File: config.mk
export PLATFORM = ihp-sg13g2
export DESIGN_NAME = default_slave
export DESIGN_NICKNAME = d
export VERILOG_FILES = /design/src/rtl/default_slave_pkg.sv /design/src/rtl/default_slave.sv
export SDC_FILE = /design/constraint.sdc
export NUM_CORES = 1
export LEC_CHECK = 0
export ABC_CLOCK_PERIOD_IN_PS = 1300
export BUFFER_PORTS_ARGS = -buffer_cell sg13g2_buf_2
export CELL_PAD_IN_SITES_DETAIL_PLACEMENT = 1
export CELL_PAD_IN_SITES_GLOBAL_PLACEMENT = 1
export CORE_ASPECT_RATIO = 1.4
export CORE_MARGIN = 24
export CORE_UTILIZATION = 23
export CTS_CLUSTER_DIAMETER = 50
export DETAILED_ROUTE_END_ITERATION = 10
export PLACE_DENSITY = 0.83
export SLEW_MARGIN = 25
export SYNTH_ARGS = -nofsm -noshare
export SYNTH_HDL_FRONTEND = slang
export SYNTH_SLANG_ARGS = --single-unit
File: constraint.sdc
create_clock -name ACLK -period 1.3 [get_ports ACLK]
set_clock_uncertainty 0.05 [all_clocks]
set_input_delay 0.065 -clock ACLK [delete_from_list [all_inputs] [get_ports ACLK]]
set_output_delay 0.065 -clock ACLK [all_outputs]
set_load 0.005 [all_outputs]
File: src/rtl/default_slave_pkg.sv
// Shared AXI widths and response codes for the default (unmapped) slave.
// Mirrors the values the interconnect uses for its slave-side ports.
package default_slave_pkg;

    localparam int AXI_ADDR_BITS  = 32;
    localparam int AXI_DATA_BITS  = 32;
    localparam int AXI_STRB_BITS  = 4;
    localparam int AXI_IDS_BITS   = 8;
    localparam int AXI_LEN_BITS   = 4;
    localparam int AXI_SIZE_BITS  = 3;
    localparam int AXI_BURST_BITS = 2;

    localparam logic [1:0] AXI_RESP_OKAY   = 2'b00;
    localparam logic [1:0] AXI_RESP_DECERR = 2'b11;

endpackage

File: src/rtl/default_slave.sv
// AXI4 responder for unmapped addresses: accepts any write or read burst and
// terminates it with DECERR so a stray master access never stalls the fabric.
module default_slave
    import default_slave_pkg::*;
(
    input  logic                      ACLK,
    input  logic                      ARESETn,
    input  logic [AXI_IDS_BITS-1:0]   AWID_S,
    input  logic [AXI_ADDR_BITS-1:0]  AWADDR_S,
    input  logic [AXI_LEN_BITS-1:0]   AWLEN_S,
    input  logic [AXI_SIZE_BITS-1:0]  AWSIZE_S,
    input  logic [AXI_BURST_BITS-1:0] AWBURST_S,
    input  logic                      AWVALID_S,
    output logic                      AWREADY_S,
    input  logic [AXI_DATA_BITS-1:0]  WDATA_S,
    input  logic [AXI_STRB_BITS-1:0]  WSTRB_S,
    input  logic                      WLAST_S,
    input  logic                      WVALID_S,
    output logic                      WREADY_S,
    output logic [AXI_IDS_BITS-1:0]   BID_S,
    output logic [1:0]                BRESP_S,
    output logic                      BVALID_S,
    input  logic                      BREADY_S,
    input  logic [AXI_IDS_BITS-1:0]   ARID_S,
    input  logic [AXI_ADDR_BITS-1:0]  ARADDR_S,
    input  logic [AXI_LEN_BITS-1:0]   ARLEN_S,
    input  logic [AXI_SIZE_BITS-1:0]  ARSIZE_S,
    input  logic [AXI_BURST_BITS-1:0] ARBURST_S,
    input  logic                      ARVALID_S,
    output logic                      ARREADY_S,
    output logic [AXI_IDS_BITS-1:0]   RID_S,
    output logic [AXI_DATA_BITS-1:0]  RDATA_S,
    output logic [1:0]                RRESP_S,
    output logic                      RLAST_S,
    output logic                      RVALID_S,
    input  logic                      RREADY_S
);

    typedef enum logic [1:0] {W_IDLE = 2'd0, W_DATA = 2'd1, W_RESP = 2'd2} w_state_e;
    typedef enum logic       {R_IDLE = 1'b0, R_DATA = 1'b1} r_state_e;

    w_state_e                w_state_r, w_state_s;
    r_state_e                r_state_r, r_state_s;
    logic [AXI_IDS_BITS-1:0] bid_r, rid_r;
    logic [AXI_LEN_BITS-1:0] rlen_r, rcnt_r;
    logic                    aw_hs_s, w_last_hs_s, b_hs_s, ar_hs_s, r_hs_s, r_last_s;
    logic                    unused_s;

    // Address, size, burst and write payload have no effect on a DECERR reply
    assign unused_s = ^{AWADDR_S, AWLEN_S, AWSIZE_S, AWBURST_S, WDATA_S, WSTRB_S,
                        ARADDR_S, ARSIZE_S, ARBURST_S};

    assign aw_hs_s     = AWVALID_S & AWREADY_S;
    assign w_last_hs_s = WVALID_S & WREADY_S & WLAST_S;
    assign b_hs_s      = BVALID_S & BREADY_S;
    assign ar_hs_s     = ARVALID_S & ARREADY_S;
    assign r_hs_s      = RVALID_S & RREADY_S;
    assign r_last_s    = (rcnt_r == rlen_r);

    // Write path: state register and latched AWID
    always_ff @(posedge ACLK or negedge ARESETn) begin
        if (!ARESETn) begin
            w_state_r <= W_IDLE;
            bid_r     <= {AXI_IDS_BITS{1'b0}};
        end else begin
            w_state_r <= w_state_s;
            if (aw_hs_s) begin
                bid_r <= AWID_S;
            end
        end
    end

    // Write path next state; beat count is deliberately ignored, WLAST ends the burst
    always_comb begin
        w_state_s = w_state_r;
        case (w_state_r)
            W_IDLE:  if (aw_hs_s)     w_state_s = W_DATA; else w_state_s = W_IDLE;
            W_DATA:  if (w_last_hs_s) w_state_s = W_RESP; else w_state_s = W_DATA;
            W_RESP:  if (b_hs_s)      w_state_s = W_IDLE; else w_state_s = W_RESP;
            default: w_state_s = W_IDLE;
        endcase
    end

    // Write path outputs decoded from state only
    always_comb begin
        AWREADY_S = 1'b0;
        WREADY_S  = 1'b0;
        BVALID_S  = 1'b0;
        BRESP_S   = AXI_RESP_OKAY;
        BID_S     = {AXI_IDS_BITS{1'b0}};
        case (w_state_r)
            W_IDLE:  AWREADY_S = 1'b1;
            W_DATA:  WREADY_S  = 1'b1;
            W_RESP: begin
                BVALID_S = 1'b1;
                BRESP_S  = AXI_RESP_DECERR;
                BID_S    = bid_r;
            end
            default: AWREADY_S = 1'b0;
        endcase
    end

    // Read path: state, latched ARID/ARLEN and beat counter (holds at LEN on the last beat)
    always_ff @(posedge ACLK or negedge ARESETn) begin
        if (!ARESETn) begin
            r_state_r <= R_IDLE;
            rid_r     <= {AXI_IDS_BITS{1'b0}};
            rlen_r    <= {AXI_LEN_BITS{1'b0}};
            rcnt_r    <= {AXI_LEN_BITS{1'b0}};
        end else begin
            r_state_r <= r_state_s;
            if (ar_hs_s) begin
                rid_r  <= ARID_S;
                rlen_r <= ARLEN_S;
                rcnt_r <= {AXI_LEN_BITS{1'b0}};
            end else if (r_hs_s && !r_last_s) begin
                rcnt_r <= rcnt_r + {{(AXI_LEN_BITS-1){1'b0}}, 1'b1};
            end
        end
    end

    // Read path next state
    always_comb begin
        r_state_s = r_state_r;
        case (r_state_r)
            R_IDLE:  if (ar_hs_s)             r_state_s = R_DATA; else r_state_s = R_IDLE;
            R_DATA:  if (r_hs_s && r_last_s) r_state_s = R_IDLE; else r_state_s = R_DATA;
            default: r_state_s = R_IDLE;
        endcase
    end

    // Read path outputs decoded from state only; data is always zero
    always_comb begin
        ARREADY_S = 1'b0;
        RVALID_S  = 1'b0;
        RRESP_S   = AXI_RESP_OKAY;
        RID_S     = {AXI_IDS_BITS{1'b0}};
        RLAST_S   = 1'b0;
        RDATA_S   = {AXI_DATA_BITS{1'b0}};
        case (r_state_r)
            R_IDLE:  ARREADY_S = 1'b1;
            R_DATA: begin
                RVALID_S = 1'b1;
                RRESP_S  = AXI_RESP_DECERR;
                RID_S    = rid_r;
                RLAST_S  = r_last_s;
            end
            default: ARREADY_S = 1'b0;
        endcase
    end

endmodule
==> flow_metrics.tcl, run 1 <==
set metrics [dict create \
    core.rowCount 32 \
    clock_latency_ns 0.19 \
    via_per_inst 4.762 \
    synth_area_um2 2522 \
    crit_arrival_ns 1.13 \
    hold_slack_ns 0.009393 \
    ys_warn_count 1 \
    fin_total_pwr_mw 3.050 \
    worst-endpoint-required_ns 1.32 \
    place_ws_ns 0.1913 \
    cts_buffers 5 \
    die_h_um 171.9 \
    metal3_length_um 3162 \
    fmax_mhz 896.6 \
    areaGrowthSynthToFinish_pct 25.90 \
    period_share 0.8579 \
    rsz0062_at_grt "false" \
    p_leak_nw 463.8 \
    ant_nets 0 \
    finalHoldViolations 0 \
    hold_path.class "in2reg" \
    portBuffers 53 \
    dr.pass1.iters 4 \
    postSynthAreaPerCell_um2 17.51 \
    coreArea_um2 10680 \
    wl_metal2_um 2982 \
    endpoint_kind "flop" \
    power_density_nw_per_um2 960.6 \
    cts_resized 0 \
    worstSetupPathType "reg2reg" \
    io_pins 200 \
    synth-seq-cells 27 \
    grt_pass1_vias 1151 \
    fin_area_um2 3175 \
    relSlewSlack 0.9106 \
    drt_iter0_drc 33 \
    tightestPinTransition_ns 0.2241 \
    fp.dieW_um 136.5 \
    drc 0 \
    cap_violations 0 \
    avgRoutedWirePerCell_um 29.40 \
    outcome "finished, final reports clean" \
    grt_max_degree 9 \
    crit_path_start_kind "flop" \
    clock_path_buffers 2 \
    drv_fanout 0 \
    cts_num_sinks 27 \
    syn_inst 144 \
    finalNonFillerCells 210 \
    gp_congestion 0.5595 \
    finalWirelength_um 6174 \
    dr_wl_metal4_um 29 \
    synth.area.top_cells "dfrbpq_1 (52%), mux2_1 (14%), buf_1 (12%)" \
    grt_overflow_total 0 \
    crit_fanout 8 \
    nNetsFinal 353 \
    htreeDepth 2 \
    ys_seq_area_frac 0.5245 \
    track_usage 0.03552 \
    fin_setup_tns_ns 0 \
    drive_above_1_share 0.2810 \
    setup_viol 0 \
    min_period_ns 1.115 \
    cts_root_buf "buf_4" \
    dpl-instance-area_um2 3016 \
    yosysTopAreaCell "dfrbpq_1" \
    die-area_um2 23460 \
    num_vias 1000 \
    start_util 0.2361 \
    final_max_slew_viol_count 0 \
    taps 0 \
    dp_hpwl_um 5310 \
    num_antenna_cells 0 \
    final_util 0.2972 \
    grt_pass1_wl_um 8769 \
    ir_worst_vdd_mv 5.076 \
    placedCellCount 199 \
    tritoncts "done" \
    synth_top_cell_area_share 0.5245 \
    synth.distinct_cells 21 \
    clk_pin_slew_ns 0.05 \
    fin_ws_ns 0.1847 \
    grt_antenna_before_repair 0 \
]
==> layout by cell type, fill, tap and decap left out, drive strengths merged, types with 2 or more instances in the layout <==
cell type,instances
nand2,6
nor4,2
mux2,20
inv,4
a21oi,4
nand3,2
xor2,4
buf,70
and2,18
nor2b,4
tielo,32
or3,3
dlygate4sd3,5
o21ai,4
dfrbpq,27
==> sequential cells by signal, summed over array words and instances (netlist names) <==
name	count
rcnt_r	4
r_state_r	1
bid_r	8
w_state_r	2
rlen_r	4
rid_r	8
==> power by group <==
group / switching [mW] / internal, mW / total, mW
clock network: 0.158 / 0.144 / 0.302
registers: 0.159 / 1.66 / 1.82
logic: 0.383 / 0.549 / 0.932
total: 0.699 / 2.35 / 3.05
==> cell families after synthesis <==
| kind of cell | count (synthesis) | synth area share |
|---|---|---|
| buf+inv | 44 | 0.1252 |
| simple gates | 39 | 0.1475 |
| flops | 27 | 0.5245 |
| mux | 20 | 0.1439 |
| compound gates | 9 | 0.03308 |
| xor+xnor | 4 | 0.02302 |
| other cells | 1 | 0.002878 |
==> critical path, cell delays in order (launching register included) <==
cell and delay, ns:
dfrbpq_1 0.22, xor2_1 0.13, nor4_2 0.20, buf_1 0.20
o21ai_1 0.10, a21oi_1 0.08
==> area by class of cell <==
class	count	area, um2
fillers	801	7508
flip-flops and latches	27	1323
multi-input cells	72	876.4
repair buffers	70	649.6
tie cells	32	232.2
clock buffers	5	72.58
inverters	3	16.33
clock inverters	1	5.443
==> synthesized netlist by cell type (all sizes together) <==
library cell  count
and2             18
mux2             20
o21ai             4
or3               3
nand3             2
or2               1
inv               3
nor2              1
nand3b            1
nor4              2
nand2             6
nor2b             4
a21oi             4
nand4             1
buf              41
dfrbpq           27
xor2              4
a22oi             1
tielo             1
==> what timing repair did <==
action | 4_1_cts | 5_1_grt
endpoints found under the setup margin | 0 | 0
hold buffers | 3 | 2
setup buffers | 0 | 0
endpoints found under the hold margin | 2 | 2
==> worst paths after layout <==
path / startpoint / slack (ns) / depth (start not counted) / end
worst max-delay path: rcnt_r[2] / 0.18 / 5 / rcnt_r[3]
worst min-delay path: ARLEN_S[1] / 0.009 / 2 / rlen_r[1]
worst max register to register: rcnt_r[2] / 0.18 / 5 / rcnt_r[3]
worst min register to register: bid_r[3] / 0.27 / 1 / bid_r[3]
max in group asynchronous: ARESETn / 0.85 / 2 / rid_r[1]
min in group asynchronous: ARESETn / 0.05 / 1 / rlen_r[1]
==> layer usage <==
metal / track usage / share of wire
Metal2: 0.08073 / 0.48
Metal3: 0.06252 / 0.51
Metal4: 0.0005936 / 0.0047
Metal5: 0 / 0
(Power assumes the default switching activity.)
==> run 2: changes to the inputs <==
- ABC_CLOCK_PERIOD_IN_PS: 1300 -> 1220
- clock period: 1.3 -> 1.22 ns (I/O delays scaled with it)
==> flow_metrics.tcl, run 2 (synthesis gave the netlist of run 1 again) <==
set metrics [dict create \
    outcome "finished, final reports clean" \
    period_share 0.9243 \
    power_density_nw_per_um2 999.5 \
    clock_latency_ns 0.19 \
    p_switching_mw 0.7575 \
    setup_viol 0 \
    cp.buffers_inverters 1 \
    via_per_inst 4.681 \
    num_vias 1011 \
    n_fill_cell 798 \
    cts_root_buf "buf_4" \
    final_max_slew_viol_count 0 \
    worst_path_max_delay_cell "dfrbpq_1" \
    power_frac_comb 0.308 \
    grt_overflow_total 0 \
    tightestPinTransition_ns 0.2221 \
    avgRoutedWirePerCell_um 28.76 \
    use_metal3 0.06314 \
    finalWirelength_um 6212 \
    nNetsFinal 359 \
    min_period_ns 1.128 \
    finalHoldViolations 0 \
    mostFrequentLayoutCell "buf_2" \
    crit_path_start_kind "flop" \
    tritoncts "done" \
    taps 0 \
    endpoint_kind "flop" \
    cts_num_sinks 27 \
    die_h_um 171.9 \
    crit_fanout 8 \
    cts_buffers 5 \
    dr.pass1.iters 4 \
    crit_path_cell_trace "xor2_1 > nor4_2 > buf_1 > o21ai_1 > a21oi_1" \
    clk_pin_slew_ns 0.05 \
    clock_path_buffers 2 \
    ant_nets 0 \
    track_usage 0.03552 \
    cap_violations 0 \
    grt_pass1_vias 1180 \
    metal2_usage 0.08053 \
    hold_path.class "in2reg" \
    p_leak_nw 457.9 \
    fp.dieW_um 136.5 \
    grt-busiest-layer "Metal2" \
    worstSetupPathType "reg2reg" \
    internal-power_mw 2.517 \
    htreeDepth 2 \
    grt_max_degree 9 \
    dp_hpwl_um 5356 \
    coreArea_um2 10680 \
    pwr-share-clk 0.101 \
    crit_path_max_incr_delay_ns 0.22 \
    dr_wl_metal4_um 20 \
    start_util 0.2361 \
    cts_setup_buffers 0 \
    crit_arrival_ns 1.14 \
    drive_above_1_share 0.2778 \
    final_cell_mix "buf_2 (53), tielo (32), dfrbpq_1 (27)" \
    io_pins 200 \
    portBuffers 53 \
    seq_power_share 0.591 \
    gp_congestion 0.5559 \
    metal4_usage 0 \
    relSlewSlack 0.9114 \
    drc 0 \
    worst-endpoint-required_ns 1.24 \
    die-area_um2 23460 \
    drv_fanout 0 \
    fin_setup_tns_ns 0 \
    drt_iter0_drc 41 \
    cpLargestDelayFamily "flip-flops" \
    ir_worst_vdd_mv 2.562 \
    grt_pass1_wl_um 8769 \
    rsz0062_at_grt "false" \
    areaGrowthSynthToFinish_pct 29.93 \
    core.rowCount 32 \
    top_regs "bid_r x8, rid_r x8" \
    num_antenna_cells 0 \
    metal3_length_um 3096 \
    fmax_mhz 886.8 \
    grt_antenna_before_repair 0 \
    final_util 0.3067 \
    p_sw_frac 0.2313 \
    wl_metal2_um 3095 \
]
-- run 2: power by group through the flow --
stage | Sequential [mW] | Clock (mW) | Combinational [mW]
final | 1.94 | 0.330 | 1.01
after global routing | 1.98 | 0.368 | 1.14
after CTS | 1.94 | 0.340 | 1.02
after detailed placement | 1.96 | 0 | 1.00
after global placement | 1.94 | 0 | 0.969
after floorplan | 1.89 | 0 | 0.645
-- run 2: cell type report --
class                   instances  area (um2)  share of cell area
inverters                       3       16.33            0.004983
repair buffers                 76       747.5              0.2281
tie cells                      32       232.2             0.07087
multi-input cells              72       880.0              0.2685
clock buffers                   5       72.58             0.02215
clock inverters                 1       5.443            0.001661
flip-flops and latches         27        1323              0.4037
-- run 2: final timing paths --
kind	from	to	slack, ns	cells past startpoint
min in group asynchronous	ARESETn	rlen_r[1]	0.05	1
worst max-delay path	rcnt_r[2]	rcnt_r[3]	0.09	5
worst max register to register	rcnt_r[2]	rcnt_r[3]	0.09	5
worst min register to register	bid_r[0]	bid_r[0]	0.27	1
max in group asynchronous	ARESETn	rid_r[4]	0.78	2
worst min-delay path	ARLEN_S[2]	rlen_r[2]	0.008	2
-- run 2: repair_timing --
item,4_1_cts,5_1_grt
endpoints found under the setup margin,0,2
resized for setup,0,1
hold buffers,5,6
hold endpoints to repair,4,6
-- run 2: metrics by stage --
stage	power, mW	std cells	hold WS (ns)	setup slack, ns	cell area (um2)
6_report	3.275	216	0.007843	0.09239	3277
3_3_place_gp	2.911	199	0.1678	0.1465	3016
2_1_floorplan	2.538	175	0.09210	0.2278	2747
3_5_place_dp	2.959	199	0.1711	0.09681	3016
4_1_cts	3.305	210	0.0004749	0.08580	3175
5_1_grt	3.485	216	-0.001731	0.01005	3277
-- run 2: routing by layer --
metal,part of all wire,up-vias
Metal1,-,581
Metal3,0.50,4
Metal4,0.0032,0
Metal5,0,-
Metal2,0.50,426
